## config.mk

```make
export PLATFORM = ihp-sg13g2
export DESIGN_NAME = coherence_bus_ctrl_flat
export DESIGN_NICKNAME = d
export VERILOG_FILES = /design/src/rtl/coherence_bus_ctrl_if.sv /design/src/rtl/coherence_bus_ctrl.sv /design/src/flat_wrapper.sv
export SDC_FILE = /design/constraint.sdc
export NUM_CORES = 1
export LEC_CHECK = 0
export ABC_AREA = 1
export BUFFER_PORTS_ARGS = -buffer_cell sg13g2_buf_4
export CORE_UTILIZATION = 25
export DETAILED_ROUTE_END_ITERATION = 6
export PLACE_DENSITY = 0.56
export SYNTH_ARGS = -nofsm -noshare
export SYNTH_HDL_FRONTEND = slang
export SYNTH_SLANG_ARGS = --single-unit
```

## constraint.sdc

```tcl
create_clock -name clk -period 2.47 [get_ports clk]
set_input_delay 0.247 -clock clk [delete_from_list [all_inputs] [get_ports clk]]
set_output_delay 0.247 -clock clk [all_outputs]
set_load 0.05 [all_outputs]
```

## src/rtl/coherence_bus_ctrl_if.sv

```systemverilog
// Cache-side and RAM-side signal bundle for the two-CPU coherence bus controller.
// The controller connects through the master modport; caches and RAM use slave.
interface coherence_bus_ctrl_if;
    logic [1:0]       iREN;
    logic [1:0][31:0] iaddr;
    logic [1:0]       dREN;
    logic [1:0]       dWEN;
    logic [1:0][31:0] daddr;
    logic [1:0][31:0] dstore;
    logic [1:0]       ccwrite;
    logic [1:0]       cctrans;
    logic [31:0]      ramload;
    logic [1:0]       ramstate;

    logic [1:0]       iwait;
    logic [1:0]       dwait;
    logic [1:0][31:0] iload;
    logic [1:0][31:0] dload;
    logic [1:0]       ccwait;
    logic [1:0]       ccinv;
    logic [1:0][31:0] ccsnoopaddr;
    logic [31:0]      ramaddr;
    logic [31:0]      ramstore;
    logic             ramREN;
    logic             ramWEN;

    modport master (
        input  iREN, iaddr, dREN, dWEN, daddr, dstore, ccwrite, cctrans, ramload, ramstate,
        output iwait, dwait, iload, dload, ccwait, ccinv, ccsnoopaddr,
               ramaddr, ramstore, ramREN, ramWEN
    );

    modport slave (
        output iREN, iaddr, dREN, dWEN, daddr, dstore, ccwrite, cctrans, ramload, ramstate,
        input  iwait, dwait, iload, dload, ccwait, ccinv, ccsnoopaddr,
               ramaddr, ramstore, ramREN, ramWEN
    );
endinterface

```

## src/rtl/coherence_bus_ctrl.sv

```systemverilog
// Two-CPU snooping coherence controller: arbitrates ifetch, block load, write-back
// and coherence transactions onto one RAM port, with cache-to-cache dirty forwarding.
module coherence_bus_ctrl (
    input  logic                  clk,
    input  logic                  rst,
    coherence_bus_ctrl_if.master  bus
);

    typedef enum logic [3:0] {
        IDLE, IFETCH, WB0, WB1, SNOOP, C2C0, C2C1, LOAD0, LOAD1, INVONLY
    } state_t;

    localparam logic [1:0] RAM_ACCESS = 2'd2;

    state_t     state_q, state_d;
    logic       r_q, r_d;
    logic       dptr_q, dptr_d;
    logic       iptr_q, iptr_d;
    logic       inv_q, inv_d;
    logic       coh_q, coh_d;

    logic [1:0] dreq;
    logic       access;
    logic       o;
    logic       win;

    assign dreq   = bus.dREN | bus.dWEN | bus.cctrans;
    assign access = (bus.ramstate == RAM_ACCESS);
    assign o      = ~r_q;

    always_ff @(posedge clk or posedge rst) begin
        if (rst) begin
            state_q <= IDLE;
            r_q     <= 1'b0;
            dptr_q  <= 1'b0;
            iptr_q  <= 1'b0;
            inv_q   <= 1'b0;
            coh_q   <= 1'b0;
        end else begin
            state_q <= state_d;
            r_q     <= r_d;
            dptr_q  <= dptr_d;
            iptr_q  <= iptr_d;
            inv_q   <= inv_d;
            coh_q   <= coh_d;
        end
    end

    always_comb begin
        state_d = state_q;
        r_d     = r_q;
        dptr_d  = dptr_q;
        iptr_d  = iptr_q;
        inv_d   = inv_q;
        coh_d   = coh_q;
        win     = 1'b0;
        case (state_q)
            IDLE: begin
                // Data beats instructions; on a tie the CPU not named by the pointer wins.
                if (|dreq) begin
                    win   = (&dreq) ? ~dptr_q : dreq[1];
                    r_d   = win;
                    coh_d = bus.cctrans[win];
                    inv_d = bus.ccwrite[win];
                    if (bus.cctrans[win])   state_d = SNOOP;
                    else if (bus.dWEN[win]) state_d = WB0;
                    else                    state_d = LOAD0;
                end else if (|bus.iREN) begin
                    win     = (&bus.iREN) ? ~iptr_q : bus.iREN[1];
                    r_d     = win;
                    coh_d   = 1'b0;
                    inv_d   = 1'b0;
                    state_d = IFETCH;
                end
            end
            IFETCH: if (access) begin
                state_d = IDLE;
                iptr_d  = ~iptr_q;
            end
            WB0:   if (access) state_d = WB1;
            WB1:   if (access) begin
                state_d = IDLE;
                dptr_d  = ~dptr_q;
            end
            SNOOP: begin
                if (bus.ccwrite[o])     state_d = C2C0;
                else if (bus.dREN[r_q]) state_d = LOAD0;
                else                    state_d = INVONLY;
            end
            C2C0:  if (access) state_d = C2C1;
            C2C1:  if (access) begin
                state_d = IDLE;
                dptr_d  = ~dptr_q;
            end
            LOAD0: if (access) state_d = LOAD1;
            LOAD1: if (access) begin
                state_d = IDLE;
                dptr_d  = ~dptr_q;
            end
            INVONLY: begin
                state_d = IDLE;
                dptr_d  = ~dptr_q;
            end
            default: state_d = IDLE;
        endcase
    end

    always_comb begin
        bus.iwait       = '1;
        bus.dwait       = '1;
        bus.iload       = '0;
        bus.dload       = '0;
        bus.ccwait      = '0;
        bus.ccinv       = '0;
        bus.ccsnoopaddr = '0;
        bus.ramaddr     = '0;
        bus.ramstore    = '0;
        bus.ramREN      = 1'b0;
        bus.ramWEN      = 1'b0;
        // The snooped cache stays stalled for the whole coherence transaction.
        if (coh_q && state_q != IDLE) begin
            bus.ccwait[o]      = 1'b1;
            bus.ccinv[o]       = inv_q;
            bus.ccsnoopaddr[o] = bus.daddr[r_q];
        end
        case (state_q)
            IFETCH: begin
                bus.ramREN     = 1'b1;
                bus.ramaddr    = bus.iaddr[r_q];
                bus.iload[r_q] = bus.ramload;
                bus.iwait[r_q] = ~access;
            end
            WB0, WB1: begin
                bus.ramWEN     = 1'b1;
                bus.ramaddr    = bus.daddr[r_q];
                bus.ramstore   = bus.dstore[r_q];
                bus.dwait[r_q] = ~access;
            end
            C2C0, C2C1: begin
                bus.ramWEN     = 1'b1;
                bus.ramaddr    = bus.daddr[o];
                bus.ramstore   = bus.dstore[o];
                bus.dload[r_q] = bus.dstore[o];
                bus.dwait[r_q] = ~access;
                bus.dwait[o]   = ~access;
            end
            LOAD0, LOAD1: begin
                bus.ramREN     = 1'b1;
                bus.ramaddr    = bus.daddr[r_q];
                bus.dload[r_q] = bus.ramload;
                bus.dwait[r_q] = ~access;
            end
            INVONLY: bus.dwait[r_q] = 1'b0;
            default: ;
        endcase
    end

endmodule
```

## src/flat_wrapper.sv

```systemverilog
// flat-port wrapper written by rule: the top's interface ports become plain ports
module coherence_bus_ctrl_flat 
  (clk, rst, bus_iREN, bus_iaddr, bus_dREN, bus_dWEN, bus_daddr, bus_dstore, bus_ccwrite, bus_cctrans, bus_ramload, bus_ramstate, bus_iwait, bus_dwait, bus_iload, bus_dload, bus_ccwait, bus_ccinv, bus_ccsnoopaddr, bus_ramaddr, bus_ramstore, bus_ramREN, bus_ramWEN);
  coherence_bus_ctrl_if bus_i ();
  input  logic clk;
  input  logic rst;
  input wire logic [$bits(bus_i.iREN)-1:0] bus_iREN;
  input wire logic [$bits(bus_i.iaddr)-1:0] bus_iaddr;
  input wire logic [$bits(bus_i.dREN)-1:0] bus_dREN;
  input wire logic [$bits(bus_i.dWEN)-1:0] bus_dWEN;
  input wire logic [$bits(bus_i.daddr)-1:0] bus_daddr;
  input wire logic [$bits(bus_i.dstore)-1:0] bus_dstore;
  input wire logic [$bits(bus_i.ccwrite)-1:0] bus_ccwrite;
  input wire logic [$bits(bus_i.cctrans)-1:0] bus_cctrans;
  input wire logic [$bits(bus_i.ramload)-1:0] bus_ramload;
  input wire logic [$bits(bus_i.ramstate)-1:0] bus_ramstate;
  output wire logic [$bits(bus_i.iwait)-1:0] bus_iwait;
  output wire logic [$bits(bus_i.dwait)-1:0] bus_dwait;
  output wire logic [$bits(bus_i.iload)-1:0] bus_iload;
  output wire logic [$bits(bus_i.dload)-1:0] bus_dload;
  output wire logic [$bits(bus_i.ccwait)-1:0] bus_ccwait;
  output wire logic [$bits(bus_i.ccinv)-1:0] bus_ccinv;
  output wire logic [$bits(bus_i.ccsnoopaddr)-1:0] bus_ccsnoopaddr;
  output wire logic [$bits(bus_i.ramaddr)-1:0] bus_ramaddr;
  output wire logic [$bits(bus_i.ramstore)-1:0] bus_ramstore;
  output wire logic [$bits(bus_i.ramREN)-1:0] bus_ramREN;
  output wire logic [$bits(bus_i.ramWEN)-1:0] bus_ramWEN;
  assign bus_i.iREN = bus_iREN;
  assign bus_i.iaddr = bus_iaddr;
  assign bus_i.dREN = bus_dREN;
  assign bus_i.dWEN = bus_dWEN;
  assign bus_i.daddr = bus_daddr;
  assign bus_i.dstore = bus_dstore;
  assign bus_i.ccwrite = bus_ccwrite;
  assign bus_i.cctrans = bus_cctrans;
  assign bus_i.ramload = bus_ramload;
  assign bus_i.ramstate = bus_ramstate;
  assign bus_iwait = bus_i.iwait;
  assign bus_dwait = bus_i.dwait;
  assign bus_iload = bus_i.iload;
  assign bus_dload = bus_i.dload;
  assign bus_ccwait = bus_i.ccwait;
  assign bus_ccinv = bus_i.ccinv;
  assign bus_ccsnoopaddr = bus_i.ccsnoopaddr;
  assign bus_ramaddr = bus_i.ramaddr;
  assign bus_ramstore = bus_i.ramstore;
  assign bus_ramREN = bus_i.ramREN;
  assign bus_ramWEN = bus_i.ramWEN;
  coherence_bus_ctrl u_core (.clk(clk), .rst(rst), .bus(bus_i));
endmodule
```

## ihp-sg13g2_excerpts/config.mk

```make
# From ihp-sg13g2/config.mk (excerpt)
# The design's config.mk overrides what is set with ?=.
export DONT_USE_CELLS += \
sg13g2_lgcp_1 \
sg13g2_sighold \
sg13g2_slgcp_1 \
sg13g2_dfrbp_2
export IO_PLACER_V ?= Metal2
export IO_PLACER_H ?= Metal3
export MIN_ROUTING_LAYER    ?= Metal2
export MAX_ROUTING_LAYER    ?= Metal5
```

## ihp-sg13g2_excerpts/tech.lef

```lef
# From ihp-sg13g2/lef/sg13g2_tech.lef (excerpt)
LAYER Metal1
  TYPE ROUTING ;
  DIRECTION HORIZONTAL ;
  PITCH 0.42 ;
  WIDTH 0.16 ;
END Metal1
LAYER Metal2
  TYPE ROUTING ;
  DIRECTION VERTICAL ;
  PITCH 0.48 ;
  WIDTH 0.20 ;
END Metal2
LAYER Metal3
  TYPE ROUTING ;
  DIRECTION HORIZONTAL ;
  PITCH 0.42 ;
  WIDTH 0.20 ;
END Metal3
LAYER Metal4
  TYPE ROUTING ;
  DIRECTION VERTICAL ;
  PITCH 0.48 ;
  WIDTH 0.20 ;
END Metal4
LAYER Metal5
  TYPE ROUTING ;
  DIRECTION HORIZONTAL ;
  PITCH 0.42 ;
  WIDTH 0.20 ;
END Metal5
# From ihp-sg13g2/lef/sg13g2_stdcell.lef (excerpt)
SITE CoreSite
  CLASS CORE ;
  SIZE 0.48 BY 3.78 ;
END CoreSite
```

## ihp-sg13g2_excerpts/setRC.tcl

```tcl
# From ihp-sg13g2/setRC.tcl (excerpt)
# kohm/um and pF/um, for estimates until the routed wires are extracted.
set_layer_rc -layer Metal2 -resistance 2.53519E-03 -capacitance 1.69121E-04
set_layer_rc -layer Metal3 -resistance 1.54329E-03 -capacitance 1.82832E-04
set_layer_rc -layer Metal4 -resistance 6.31424E-04 -capacitance 1.66454E-04
set_layer_rc -layer Metal5 -resistance 6.84051E-04 -capacitance 8.57431E-05
set_wire_rc -signal -resistance 2.07259E-03 -capacitance 1.73072E-04
set_wire_rc -clock -resistance 2.48603E-03 -capacitance 1.44812E-04
```

## ihp-sg13g2_excerpts/cells.lib

```liberty
/* Parts of the Liberty data used for synthesis and timing (excerpt, values as in the source).
   Cells: for some kinds of gate, the type with the most instances after synthesis of run 1. Some
   cells of the worst setup path after layout of run 1 are included. Some of that path's arcs have
   their delay table, in full. Other cells, attributes and tables are omitted. */
/* ihp-sg13g2/lib/sg13g2_stdcell_typ_1p20V_25C.lib */
library (sg13g2_stdcell_typ_1p20V_25C) {
  delay_model : table_lookup;
  capacitive_load_unit (1,pf);
  leakage_power_unit : "1pW";
  time_unit : "1ns";
  voltage_unit : "1V";
  nom_temperature : 25;
  nom_voltage : 1.2;
  operating_conditions (sg13g2_stdcell_typ_1p20V_25C) {
    process : 1;
    temperature : 25;
    voltage : 1.2;
  }
  lu_table_template (TIMING_DELAY_7x7ds1) {
    variable_1 : input_net_transition;
    variable_2 : total_output_net_capacitance;
  }
  cell (sg13g2_buf_4) {
    area : 14.5152;
    pin (X) {
      direction : "output";
      function : "A";
      timing () {
        related_pin : "A";
        timing_sense : positive_unate;
        timing_type : combinational;
        cell_rise (TIMING_DELAY_7x7ds1) {
          index_1 ("0.0186, 0.0966, 0.174, 0.3294, 0.6408, 1.263, 2.5074");
          index_2 ("0.001, 0.0936, 0.156, 0.2592, 0.432, 0.72, 1.2");
          values ( \
            "0.0708627, 0.146472, 0.190494, 0.262318, 0.382614, 0.582578, 0.915767", \
            "0.112562, 0.189354, 0.233147, 0.305124, 0.425221, 0.625319, 0.958699", \
            "0.142069, 0.221334, 0.264958, 0.336668, 0.456993, 0.657009, 0.989728", \
            "0.186016, 0.270647, 0.313167, 0.384914, 0.504516, 0.704125, 1.03711", \
            "0.250398, 0.343617, 0.387176, 0.458528, 0.576566, 0.774763, 1.10751", \
            "0.343592, 0.452729, 0.497676, 0.567669, 0.685707, 0.882699, 1.21466", \
            "0.476174, 0.609273, 0.659483, 0.731131, 0.84833, 1.04444, 1.3752" \
          );
        }
      }
    }
    pin (A) {
      direction : "input";
      capacitance : 0.00370215;
      rise_capacitance : 0.0038592;
      fall_capacitance : 0.00354511;
    }
  }
  cell (sg13g2_dfrbpq_1) {
    area : 48.9888;
    pin (Q) {
      direction : "output";
      function : "IQ";
      timing () {
        related_pin : "CLK";
        timing_sense : non_unate;
        timing_type : rising_edge;
        cell_rise (TIMING_DELAY_7x7ds1) {
          index_1 ("0.0186, 0.0966, 0.174, 0.3294, 0.6408, 1.263, 2.5074");
          index_2 ("0.001, 0.0234, 0.039, 0.0648, 0.108, 0.18, 0.3");
          values ( \
            "0.156312, 0.221556, 0.264872, 0.336742, 0.456284, 0.655461, 0.98727", \
            "0.193883, 0.259702, 0.303134, 0.374646, 0.494267, 0.693571, 1.02603", \
            "0.219552, 0.28525, 0.328671, 0.400172, 0.519756, 0.718981, 1.05283", \
            "0.258003, 0.323679, 0.367198, 0.438686, 0.558207, 0.75734, 1.0894", \
            "0.313349, 0.378983, 0.422406, 0.494019, 0.613563, 0.812697, 1.14462", \
            "0.389671, 0.455303, 0.498808, 0.570266, 0.689911, 0.889149, 1.22102", \
            "0.492522, 0.55849, 0.601935, 0.673454, 0.793027, 0.992345, 1.32417" \
          );
        }
      }
    }
    pin (CLK) {
      direction : "input";
      capacitance : 0.00276968;
      rise_capacitance : 0.00296935;
      fall_capacitance : 0.00253673;
    }
    pin (D) {
      direction : "input";
      capacitance : 0.00141962;
      rise_capacitance : 0.00140953;
      fall_capacitance : 0.00142972;
    }
    pin (RESET_B) {
      direction : "input";
      capacitance : 0.00508666;
      rise_capacitance : 0.00509659;
      fall_capacitance : 0.00507838;
    }
    ff (IQ,IQN) {
      clear : "RESET_B'";
      clocked_on : "CLK";
      next_state : "D";
    }
  }
  cell (sg13g2_nand2_1) {
    area : 7.2576;
    cell_leakage_power : 81.2456;
    pin (Y) {
      direction : "output";
      function : "!(A*B)";
    }
    pin (A) {
      direction : "input";
      capacitance : 0.00288593;
      rise_capacitance : 0.00292764;
      fall_capacitance : 0.00284422;
    }
    pin (B) {
      direction : "input";
      capacitance : 0.00297812;
      rise_capacitance : 0.00309603;
      fall_capacitance : 0.0028602;
    }
  }
  cell (sg13g2_nor2_1) {
    area : 7.2576;
    cell_leakage_power : 82.9235;
    pin (Y) {
      direction : "output";
      function : "!(A+B)";
    }
    pin (A) {
      direction : "input";
      capacitance : 0.00304068;
      rise_capacitance : 0.00301218;
      fall_capacitance : 0.00306918;
    }
    pin (B) {
      direction : "input";
      capacitance : 0.00291906;
      rise_capacitance : 0.00299277;
      fall_capacitance : 0.00284534;
    }
  }
  cell (sg13g2_o21ai_1) {
    area : 9.072;
    cell_leakage_power : 126.64;
    pin (Y) {
      direction : "output";
      function : "!((A1+A2)*B1)";
    }
    pin (A1) {
      direction : "input";
      capacitance : 0.00337155;
      rise_capacitance : 0.00346418;
      fall_capacitance : 0.00327892;
    }
    pin (A2) {
      direction : "input";
      capacitance : 0.0033406;
      rise_capacitance : 0.00352754;
      fall_capacitance : 0.00315366;
    }
    pin (B1) {
      direction : "input";
      capacitance : 0.00320963;
      rise_capacitance : 0.00329962;
      fall_capacitance : 0.00311964;
    }
  }
}
```

=== Word level (Yosys, flattened, before mapping) ===
Cells that the tools add are included.

* Bits in registers: 9
* Bits in latches: 0
* RAM bits: 0
* Memory bits (read-only): 0
* Input port bits: 238
* Memories: 0

* Add/subtract/negate cells: 0
* Multiply operators: 0
* Divide/modulo/power cells: 0
* Magnitude comparators: 5
* Equal/unequal tests: 16
* Shifts and indexed selects: 0
* Multiplexer cells: 60
* Bitwise operators: 12
* Reductions and logical operators: 23

{| class="wikitable"
|+ Operators by type and width
! kind !! count
|-
| 2-to-1 mux 32 bit || 12
|-
| AND 64 bit || 3
|-
| 2-to-1 mux 64 bit || 2
|-
| case mux 64 bit (2 select lines) || 1
|-
| case mux 32 bit (3 select lines) || 1
|-
| demux 32 bit (select 1 bit) || 2
|-
| case mux 32 bit (2 select lines) || 1
|-
| 2-to-1 mux 4 bit || 9
|-
| case mux 4 bit (6 select lines) || 1
|-
| 2-to-1 mux 1 bit || 22
|-
| == test 4 x 3 -> 1 bit (second input constant) || 4
|-
| OR reduction 4 bit || 3
|-
| != test 2 x 1 -> 1 bit (second input constant) || 5
|-
| AND reduction 2 bit || 5
|-
| OR reduction 2 bit || 5
|-
| == test 4 x 2 -> 1 bit (second input constant) || 2
|-
| == test 4 bit (second input constant) || 2
|-
| < comparator 1 x 2 -> 1 bit (second input constant) || 3
|-
| 2-to-1 mux 2 bit || 3
|-
| bitwise OR 2 bit || 3
|-
| case mux 2 bit (3 select lines) || 1
|-
| OR reduction 3 bit || 2
|-
| AND reduction 5 bit || 1
|-
| == test 4 x 1 -> 1 bit (second input constant) || 1
|-
| other kinds (14) || 22
|}

=== Longest topological paths before layout ===
Gate-level depths: netlist of run 1.

* Depth in word-level cells: 10
* Gate-level depth with buffers: 12
* Gate-level depth less buffers: 10

=== Worst setup path before layout of run 1 ===
Ideal clock, no wire load.

* Kind: flip-flop to output port
* Start: register u_core.state_q[3]
* End: output port bus_ccsnoopaddr[33]
* Arrival time: 1.644 ns
* Required time: 2.223 ns
* Setup slack: 0.579 ns
* Stages on the path, launching flop included: 8
* Path through: dfrbpq_1 > buf_8 > nor2_2 > nor2b_2 > nor3_1 > inv_1 > buf_1 > nor2b_1

* Longest elaborated chain between the ends: 3

{| class="wikitable"
|+ Ends and longest elaborated chain
! what !! RTL line !! RTL
|-
| start, declared || coherence_bus_ctrl.sv:15 || <nowiki>state_t state_q, state_d;</nowiki>
|-
| start signal, assigned || coherence_bus_ctrl.sv:40 || <nowiki>state_q <= state_d;</nowiki>
|-
| nonzero test 4 bit || coherence_bus_ctrl.sv:121 || <nowiki>if (coh_q && state_q != IDLE) begin</nowiki>
|-
| logical AND 1 bit || coherence_bus_ctrl.sv:121 ||
|-
| 2-to-1 mux 64 bit || coherence_bus_ctrl.sv:121 ||
|-
| end, declared || flat_wrapper.sv:23 || <nowiki>output wire logic [$bits(bus_i.ccsnoopaddr)-1:0] bus_ccsnoopaddr;</nowiki>
|}

No other way between the ends.

=== Worst setup path in the final report of run 1 ===
* Start: register u_core.state_q[0]
* End: output port bus_dload[23]

* Longest elaborated chain between the ends: 3

{| class="wikitable"
|+ Ends and longest elaborated chain
! what !! RTL line !! RTL
|-
| == test 4 x 3 -> 1 bit or == test 4 bit (tied branches) || coherence_bus_ctrl.sv:126 || <nowiki>case (state_q)</nowiki>
|-
| OR reduction 2 bit || - ||
|-
| case mux 64 bit (2 select lines) * || coherence_bus_ctrl.sv:126 ||
|-
| end, declared || flat_wrapper.sv:20 || <nowiki>output wire logic [$bits(bus_i.dload)-1:0] bus_dload;</nowiki>
|}

Every way passes the cells marked *; elsewhere a longest branch is shown, timed or not.

=== Use of the excerpt's cells after synthesis of run 1 ===
{| class="wikitable"
|+ Cells by type
! cell type !! count !! area (µm²)
|-
| nand2_1 || 267 || 1,937.8
|-
| o21ai_1 || 154 || 1,397.1
|-
| nor2_1 || 124 || 899.9
|-
| dfrbpq_1 || 9 || 440.9
|-
| buf_4 || 3 || 43.5
|-
| types not in the excerpt (19) || 393 || 3,424.9
|-
| total || 950 || 8,144.2
|}

=== Slew, load and delay along the final worst setup path of run 1 ===
With extracted wires. A load is pins plus wire; the timer also models wire resistance, so a delay can differ from the table's value at that load.

* Kind: flip-flop to output port
* Launch clock arrival: 0.1228 ns

{| class="wikitable"
|+ Arcs
! cell type !! pins !! edges !! input wire delay (ns) !! input transition (ns) !! load (pF) !! cell delay (ns) !! arrival at the output (ns)
|-
| dfrbpq_1 || CLK->Q || rise->rise || 0.0000 || 0.0241 || 0.0321 || 0.2481 || 0.3709
|-
| nand2_1 || B->Y || rise->fall || 0.0002 || 0.1355 || 0.0101 || 0.1132 || 0.4843
|-
| nor3_2 || C->Y || fall->rise || 0.0001 || 0.0789 || 0.0169 || 0.1377 || 0.6221
|-
| a21oi_2 || B1->Y || rise->fall || 0.0001 || 0.1418 || 0.0291 || 0.1032 || 0.7253
|-
| nor2_2 || B->Y || fall->rise || 0.0002 || 0.1038 || 0.0383 || 0.1800 || 0.9055
|-
| buf_2 || A->X || rise->rise || 0.0014 || 0.1748 || 0.0290 || 0.1621 || 1.0690
|-
| buf_1 || A->X || rise->rise || 0.0002 || 0.0720 || 0.0464 || 0.2020 || 1.2712
|-
| nand2_1 || A->Y || rise->fall || 0.0011 || 0.1936 || 0.0082 || 0.1132 || 1.3855
|-
| o21ai_1 || B1->Y || fall->rise || 0.0000 || 0.0873 || 0.0170 || 0.1149 || 1.5004
|-
| buf_4 || A->X || rise->rise || 0.0004 || 0.1988 || 0.0549 || 0.1951 || 1.6959
|}

* Arrival time: 1.6969 ns
* Required time: 2.2230 ns
* Setup slack: 0.5261 ns

==> flow_summary_export.csv, run 1 <==
group,metric,value,unit
outcome,outcome,"finished clean",
routing,routed_wl,47270,um
cts,cts_max_level,1,
power,powerDensity,544.9,nW/um^2
cells_and_area,final_cell_mix,"buf_4 (503), nand2_1 (267), o21ai_1 (154)",
hold_path,min_path_cells,2,
cts,cts_tree,"built",
job,drv_cap,0,
global_routing,grt_max_degree,9,
cells_and_area,areaGrowthSynthToFinish,91.65,%
setup_path,worstPathArrival,1.70,ns
timing,setup_tns,0,ns
timing,drv_slew,0,
timing,fin_crit,1.944,ns
power,peakVddDrop,10830,uV
logic_synthesis,ys_top_cells_by_area,"nand2_1 (24%), o21ai_1 (17%), nor2_1 (11%)",
global_routing,grt_pass1_wl,64990,um
placement,gp_congestion,0.6347,
power,power.switching,0.005534,W
timing,fin_skew,0.001057,ns
placement,placed_cells,1487,
cts,cts_setup_buffers,0,
cts,cts_made_buffers,3,
timing,drv_fanout,0,
floorplan,nWellTaps,0,
power,comb_power_share,94.4,%
setup_path,r2r_slack,1.00,ns
power,pwr-share-clk,1.5,%
cts,clkTransAtPathRegs,0.03,ns
logic_synthesis,postSynthAreaPerCell,8.574,sq um
setup_path,cp-start-kind,"register",
placement,io_buffers,503,
timing,rsz0062_at_grt,"false",
setup_path,worst_path_max_delay_cell,"dfrbpq_1",
cts,clock_sinks,9,
floorplan,pin_count,504,
routing,first_pass_iters,4,
power,swShare,65.06,%
setup_path,reg2reg_depth,10,
setup_path,r2r_end,"u_core.state_q[2]",
logic_synthesis,synth_cells,950,
setup_path,path_max_fanout,8,
global_routing,first_global_vias,8302,
cts,cts-resized-gates,0,
logic_synthesis,synth.distinct_cells,24,
floorplan,die_area,46440,sq um
routing,dr.first_iter.drc_count,461,
logic_synthesis,ys_seq_elements,9,
power,p_leak,1146,nW
logic_synthesis,ys_warn_count,1,
floorplan,core,31980,sq um
timing,finalCritPeriodShare,78.70,%
routing,num_vias,8281,
logic_synthesis,ys_seq_area_share,5.414,%
floorplan,die-height,215.5,um
logic_synthesis,syn_area,8145,sq um
hold_path,holdPathEnd,"u_core.coh_q",
global_routing,grt_overflow,0,
logic_synthesis,synth_top_area_cell,"nand2_1",
global_routing,grt_usage,12.64,%
hold_path,hp-start,"u_core.coh_q",
cts,clock_latency,0.12,ns
power,fin_total_pwr,0.008506,W
setup_path,crit_path_end_kind,"output pin",
routing,antenna_left,0,
cts,cts_root_buf,"buf_8",
setup_path,crit_type,"reg2out",
setup_path,cp_data_required_time,2.22,ns
setup_path,worstPathCellList,"nand2_1 > nor3_2 > a21oi_2 > nor2_2 > buf_2 > buf_1 > nand2_1 > o21ai_1 > buf_4",
power,sequentialPowerShare,4.1,%
cells_and_area,finalNonFillerCells,1491,
cells_and_area,layout_commonest_cell,"buf_4",
hold_path,hold_path_class,"reg2reg",
placement,post-place-ws,0.6613,ns
timing,relSlewSlack,88.75,%
routing,avgRoutedWirePerCell,31.70,um
setup_path,cpPeakStageDelay,0.25,ns
floorplan,rows,47,
logic_synthesis,synth_nets,1188,
cells_and_area,final_nets,1730,
cts,hold_buffers,0,
timing,fin_ws,0.5261,ns
global_routing,antenna_found_initial,0,
placement,dp_hpwl,42790,um
setup_path,cpMostUsedCell,"nand2_1",
cells_and_area,antenna_cells,0,
logic_synthesis,synth.top_cell.area_share,23.79,%
setup_path,reg2reg_from,"u_core.r_q",
routing,drc,0,
timing,max_freq,514.4,MHz
floorplan,start_util,25.47,%
cells_and_area,utilization,48.81,%
timing,hold_violations,0,
cts,cts_buffer_depth,2,
cells_and_area,drive_gt1_share,35.55,%
timing,tightest_slew,0.2820,ns
power,intPower,0.002970,W
routing,viasPerCell,5.554,
floorplan,die_w,215.5,um
timing,setup_viol,0,
state kept, by name (all words and copies together) (netlist names):
name,flops
u_core.dptr_q,1
u_core.state_q,4
u_core.inv_q,1
u_core.iptr_q,1
u_core.r_q,1
u_core.coh_q,1
routing by layer:
| layer | track usage (%) | vias up | part of all wire [%] | routed length, um |
|---|---|---|---|---|
| Metal2 | 30.87 | 3971 | 52 | 24670 |
| Metal5 | 0 | - | 0.091 | 43 |
| Metal3 | 20.54 | 177 | 45 | 21170 |
| Metal4 | 0.1714 | 6 | 2.9 | 1391 |
| Metal1 | - | 4127 | - | - |
worst max-delay path by stage:
stage / depth (start not counted) / from / end
after detailed placement: 9 / u_core.state_q[0] / bus_dload[31]
after global placement: 10 / u_core.state_q[3] / bus_ramaddr[27]
after CTS: 10 / u_core.state_q[1] / bus_dload[31]
final: 9 / u_core.state_q[0] / bus_dload[23]
after global routing: 10 / u_core.state_q[1] / bus_dload[31]
after floorplan: 7 / u_core.state_q[3] / bus_ccsnoopaddr[33]
synth_stat cells (all sizes together):
master and n:
nor2 129, nor2b 29, a21oi 53, a22oi 17, dfrbpq 9, nand2b 66, nand3b 1, nand3 67
buf 73, inv 72, xnor2 2, nor3 6, o21ai 154, nand2 272
worst max-delay path: cells and delay by family, from the launching register on:
family / cells / cell delay (ns)
flops: 1 / 0.25
simple gates: 4 / 0.54
buf+inv: 3 / 0.56
compound gates: 2 / 0.21
cell families after synthesis:
| family | after synthesis | synth area share [%] |
|---|---|---|
| simple gates | 570 | 55.32 |
| flops | 9 | 5.414 |
| compound gates | 224 | 25.39 |
| buf+inv | 145 | 13.52 |
| xor+xnor | 2 | 0.3565 |
power by group through the flow:
stage               logic [W]  registers (W)  clock network [W]
floorplan             0.00498       0.000326                  0
global placement      0.00804       0.000344                  0
detailed placement    0.00803       0.000347                  0
CTS                   0.00805       0.000346           0.000133
finish                0.00803       0.000347           0.000131
global route          0.00853       0.000353           0.000138
final cells by class:
type                            instances  area, sq um
Clock buffer                            3        70.76
Clock inverter                          1        5.443
Fill cell                            2132        16370
Inverter                               72        408.2
Multi-Input combinational cell        796         6603
Sequential cell                         9        440.9
Timing Repair Buffer                  610         8081
metrics by stage:
| stage | hold slack (ns) | cell area, sq um |
|---|---|---|
| after CTS | 0.3077 | 15610 |
| after detailed placement | 0.2968 | 15530 |
| final | 0.3103 | 15610 |
| after global placement | 0.2937 | 15530 |
| after global routing | 0.3256 | 15610 |
| after floorplan | 0.2700 | 8145 |
Power figures use the tool's default switching activity.
==> run 2: changes to the inputs <==
==> constraint.sdc (replaced) <==
create_clock -name clk -period 1.91 [get_ports clk]
set_input_delay 0.191 -clock clk [delete_from_list [all_inputs] [get_ports clk]]
set_output_delay 0.191 -clock clk [all_outputs]
set_load 0.05 [all_outputs]
==> run 2 against run 1 <==
- via count is 2.3% lower
- global-route usage about the same
- first-iteration DRC count decreased by 18%
- worst hold slack worse by 0.043 ns
- critical path depth grew 2
- flip-flop and latch count unchanged
- clock skew increased by 0.0029 ns
- non-clock buffer count unchanged
- sequential share of layout area about the same
- critical path type unchanged
- register-to-register slack got worse by 0.61 ns
- sequential power grew 30%
- clock power grew 31%
==> flow_summary_export.csv, run 2 (synthesized netlist as in run 1, its figures left out) <==
group,metric,value,unit
setup_path,cp-startpoint,"u_core.state_q[0]",
setup_path,crit_path_end_kind,"output pin",
timing,setup_tns,0,ns
cells_and_area,layout_commonest_cell,"buf_4",
cts,cts_tree,"built",
floorplan,die-height,215.5,um
floorplan,die_area,46440,sq um
timing,drv_fanout,0,
cells_and_area,fill_cells,2148,
floorplan,nWellTaps,0,
cts,clock_latency,0.13,ns
floorplan,rows,47,
power,fin_total_pwr,0.01105,W
routing,routed_wl,47020,um
cts,cts-resized-gates,0,
setup_path,cp-start-kind,"register",
timing,setup_viol,0,
cts,hold_buffers,0,
cells_and_area,top_register,"u_core.state_q",
timing,hold_violations,0,
hold_path,hold_path_class,"in2async",
power,powerDensity,705.3,nW/um^2
floorplan,start_util,25.47,%
timing,max_freq,564.2,MHz
cts,cts_setup_buffers,0,
cts,cts_max_level,1,
placement,placed_cells,1487,
cts,cts_root_buf,"buf_8",
setup_path,worstPathArrival,1.58,ns
cells_and_area,areaGrowthSynthToFinish,92.36,%
global_routing,first_global_vias,8331,
setup_path,reg2reg_depth,12,
routing,viasPerCell,5.426,
cts,clock_sinks,9,
power,p_leak,1140,nW
cells_and_area,largest_reg_flops,4,
setup_path,r2r_slack,0.39,ns
timing,rsz0062_at_grt,"false",
job,drv_cap,0,
timing,fin_crit,1.772,ns
timing,relSlewSlack,88.65,%
setup_path,crit_type,"reg2out",
global_routing,grt_usage,12.66,%
timing,fin_skew,0.003996,ns
outcome,outcome,"finished clean",
routing,drc,0,
placement,dp_hpwl,42770,um
cells_and_area,antenna_cells,0,
placement,io_buffers,503,
cells_and_area,utilization,48.99,%
global_routing,grt_pass1_wl,65220,um
routing,dr.first_iter.drc_count,377,
cells_and_area,final_cell_mix,"buf_4 (508), nand2_1 (267), o21ai_1 (154)",
floorplan,die_w,215.5,um
cts,clkTransAtPathRegs,0.03,ns
power,peakVddDrop,17590,uV
setup_path,r2r_end,"u_core.state_q[1]",
placement,gp_congestion,0.6286,
setup_path,endpoint,"bus_ramaddr[1]",
global_routing,antenna_found_initial,0,
cells_and_area,finalNonFillerCells,1491,
routing,antenna_left,0,
timing,tightest_slew,0.2847,ns
setup_path,path_max_fanout,8,
timing,finalCritPeriodShare,92.80,%
cells_and_area,drive_gt1_share,36.69,%
global_routing,grt_max_degree,9,
cts,cts_made_buffers,3,
floorplan,core,31980,sq um
setup_path,reg2reg_from,"u_core.state_q[1]",
routing,first_pass_iters,5,
setup_path,cp_data_required_time,1.72,ns
global_routing,grt_overflow,0,
cts,cts_buffer_depth,2,
timing,drv_slew,0,
routing,num_vias,8090,
cells_and_area,final_nets,1730,
floorplan,pin_count,504,
routing,avgRoutedWirePerCell,31.54,um
==> run 2: cell count changes in the layout (fill, tap and decap cells not counted) <==
cell / change
buf_1: -17
buf_2: +12
buf_4: +5
==> run 2: worst min path at each step <==
stage | end | from | cells past startpoint
3_3_place_gp | u_core.dptr_q | u_core.dptr_q | 1
6_report | u_core.iptr_q | rst | 2
4_1_cts | u_core.iptr_q | rst | 2
5_1_grt | u_core.iptr_q | rst | 2
2_1_floorplan | u_core.dptr_q | u_core.dptr_q | 1
3_5_place_dp | u_core.dptr_q | u_core.dptr_q | 1
==> run 2: power by group <==
part | switching [W] | internal, W
Sequential | 0.0000564 | 0.000393
Clock | 0.0000539 | 0.000117
Combinational | 0.00704 | 0.00339
Total | 0.00715 | 0.00390
==> run 2: area by class of cell <==
class | instances | area (sq um) | share of cell area, %
inverters | 72 | 408.2 | 2.606
clock inverters | 1 | 5.443 | 0.03474
flip-flops and latches | 9 | 440.9 | 2.814
repair buffers | 610 | 8139 | 51.95
clock buffers | 3 | 70.76 | 0.4517
multi-input cells | 796 | 6603 | 42.14
==> run 2: critical path, cell delays in order, from the launching register on <==
cell      delay (ns)
dfrbpq_1        0.24
inv_2           0.07
nand2_2         0.06
nor2_1          0.08
nor3_2          0.25
nor2_1          0.09
nor2_2          0.14
buf_1           0.20
inv_2           0.10
nand2_1         0.05
nand2_1         0.06
buf_4           0.12
==> run 2: layer usage <==
metal / wire length (um) / GRT usage (%)
Metal5: 0 / 0
Metal4: 1540 / 0.5141
Metal3: 21090 / 20.91
Metal2: 24390 / 30.14
==> run 2: per-stage QoR <==
step | hold slack (ns) | worst slack (ns) | area, sq um
6_report | 0.2676 | 0.1375 | 15670
3_5_place_dp | 0.2915 | 0.2370 | 15580
2_1_floorplan | 0.2700 | 0.07485 | 8145
3_3_place_gp | 0.2912 | 0.2912 | 15580
4_1_cts | 0.2659 | 0.09405 | 15660
5_1_grt | 0.2679 | 0.001643 | 15670
==> run 3: changes to the inputs <==
--- a/config.mk
+++ b/config.mk
@@ -9,7 +9,7 @@
 export BUFFER_PORTS_ARGS = -buffer_cell sg13g2_buf_4
 export CORE_UTILIZATION = 25
 export DETAILED_ROUTE_END_ITERATION = 6
-export PLACE_DENSITY = 0.56
+export PLACE_DENSITY = 0.54
 export SYNTH_ARGS = -nofsm -noshare
 export SYNTH_HDL_FRONTEND = slang
 export SYNTH_SLANG_ARGS = --single-unit
==> run 3 against run 2 <==
- flip-flop and latch count is the same
- fmax shrank 1.4%
- register-to-register slack lost 0.04 ns
- clock power is essentially flat
- first-iteration DRC count grew 28%
- power is essentially flat
- design area is essentially flat
- via count grew 1.1%
- count of clock-buffer cells in the layout is the same
- utilization is essentially flat
- clock skew shrank 0.0027 ns
- wire length grew 1.1%
==> flow_summary_export.csv, run 3 (synthesized netlist as in run 1, its figures left out) <==
group,metric,value,unit
outcome,outcome,"finished clean",
routing,dr.first_iter.drc_count,481,
floorplan,die-height,215.5,um
cts,clkTransAtPathRegs,0.03,ns
placement,placed_cells,1491,
routing,drc,0,
cells_and_area,finalNonFillerCells,1497,
cts,cts_tree,"built",
routing,routed_wl,47510,um
floorplan,pin_count,504,
cells_and_area,final_nets,1736,
setup_path,cp_data_required_time,1.72,ns
power,intPower,0.003872,W
power,power.switching,0.007179,W
global_routing,grt_max_degree,9,
routing,viasPerCell,5.463,
setup_path,path_delay_family,"buffers and inverters",
setup_path,cpMostUsedCell,"nand2_1",
power,pwr-share-clk,1.5,%
timing,hold_violations,0,
floorplan,die_area,46440,sq um
cts,cts_buffer_depth,2,
floorplan,start_util,25.47,%
power,powerDensity,705.1,nW/um^2
setup_path,worstPathArrival,1.61,ns
global_routing,grt_overflow,0,
cts,cts_max_level,1,
setup_path,crit_path_end_kind,"output pin",
floorplan,core,31980,sq um
cts,cts_root_buf,"buf_8",
placement,dp_hpwl,43090,um
cells_and_area,top_register,"u_core.state_q",
timing,fin_ws,0.1118,ns
setup_path,worstPathCellList,"nand2_1 > nor3_2 > a21oi_2 > nor2_2 > buf_2 > buf_1 > nand2_1 > o21ai_1 > buf_4",
cts,clock_sinks,9,
timing,relSlewSlack,89.84,%
setup_path,cpPeakStageDelay,0.24,ns
routing,num_vias,8178,
setup_path,cp-start-kind,"register",
routing,avgRoutedWirePerCell,31.74,um
global_routing,first_global_vias,8093,
cells_and_area,layout_commonest_cell,"buf_4",
timing,fin_crit,1.798,ns
cells_and_area,multi_input_area,6603,sq um
routing,dr_wl_metal4,1249,um
cells_and_area,antenna_cells,0,
setup_path,crit_buf_inv,3,
timing,max_freq,556.1,MHz
routing,dr_wl_metal3,21490,um
routing,wl_metal2,24770,um
hold_path,hold_path_class,"in2async",
setup_path,crit_type,"reg2out",
placement,post-place-ws,0.2419,ns
global_routing,grt_usage,12.70,%
cells_and_area,drive_gt1_share,36.07,%
timing,setup_tns,0,ns
power,swShare,64.95,%
setup_path,worst_path_max_delay_cell,"dfrbpq_1",
setup_path,path_max_fanout,8,
timing,setup_viol,0,
cells_and_area,areaGrowthSynthToFinish,92.47,%
placement,io_buffers,503,
floorplan,nWellTaps,0,
timing,fin_skew,0.001291,ns
power,comb_power_share,94.4,%
floorplan,rows,47,
cells_and_area,fill_cells,2159,
timing,drv_fanout,0,
floorplan,die_w,215.5,um
routing,first_pass_iters,4,
cts,clock_latency,0.12,ns
global_routing,grt_pass1_wl,65230,um
global_routing,antenna_found_initial,0,
timing,tightest_slew,0.2548,ns
power,p_leak,1137,nW
cells_and_area,regArea,440.9,sq um
cells_and_area,final_cell_mix,"buf_4 (504), nand2_1 (267), o21ai_1 (154)",
timing,drv_slew,0,
power,sequentialPowerShare,4.1,%
routing,antenna_left,0,
timing,whs,0.2731,ns
cells_and_area,utilization,49.02,%
timing,finalCritPeriodShare,94.15,%
placement,gp_congestion,0.6148,
timing,rsz0062_at_grt,"false",
power,peakVddDrop,33240,uV
cts,cts_made_buffers,3,
cells_and_area,largest_reg_flops,4,
job,drv_cap,0,
==> run 3: cell count changes in the layout (fill, tap and decap cells not counted) <==
cell   before  now
buf_4     508  504
buf_2      14   11
buf_1      88  101
==> run 3: final timing paths <==
path	from	slack, ns	endpoint	cells past startpoint
setup / recovery	u_core.state_q[0]	0.11	bus_dload[29]	9
hold / removal	rst	0.27	u_core.iptr_q	2
setup reg to reg	u_core.state_q[3]	0.35	u_core.state_q[2]	11
hold reg to reg	u_core.dptr_q	0.30	u_core.dptr_q	1
max in group asynchronous	rst	1.34	u_core.state_q[1]	3
min in group clk	bus_ccwrite[1]	0.30	u_core.inv_q	3
==> run 3: area by class of cell <==
class / count / area share, %
multi-input combinational: 796 / 42.12
clock buffer: 3 / 0.4514
inverter: 72 / 2.604
sequential: 9 / 2.813
clock inverter: 1 / 0.03472
timing repair buffer: 616 / 51.98
==> run 3: routing by layer <==
metal	global-route usage, %	up-vias	part of all wire (%)
Metal1	-	4140	-
Metal5	0	-	0.013
Metal3	20.73	161	45
Metal2	30.82	3875	52
Metal4	0.2285	2	2.6
==> run 3: power by group through the flow <==
stage          clock network (W)  logic [W]  registers, W
2_1_floorplan                  0    0.00644      0.000422
3_3_place_gp                   0     0.0104      0.000449
3_5_place_dp                   0     0.0104      0.000450
4_1_cts                 0.000171     0.0104      0.000449
5_1_grt                 0.000178     0.0111      0.000460
6_report                0.000170     0.0104      0.000448
==> run 3: worst register-to-register path, delay by kind of cell, from the launching register on <==
family	cells	stage delay, ns
buffers and inverters	4	0.49
AND/OR/NAND/NOR	6	0.50
AO/OA/AOI/OAI	1	0.21
flip-flops	1	0.24
==> run 3: through the flow <==
step | instance area (sq um) | total power [W]
finish | 15680 | 0.01105
global route | 15680 | 0.01170
CTS | 15650 | 0.01106
detailed placement | 15580 | 0.01086
global placement | 15580 | 0.01089
floorplan | 8145 | 0.006865
==> run 3: repair_timing <==
action / 4_1_cts / 5_1_grt
setup buffers: 0 / 2
gates resized for setup: 0 / 4
setup endpoints to repair: 0 / 31
hold buffers: 0 / 0
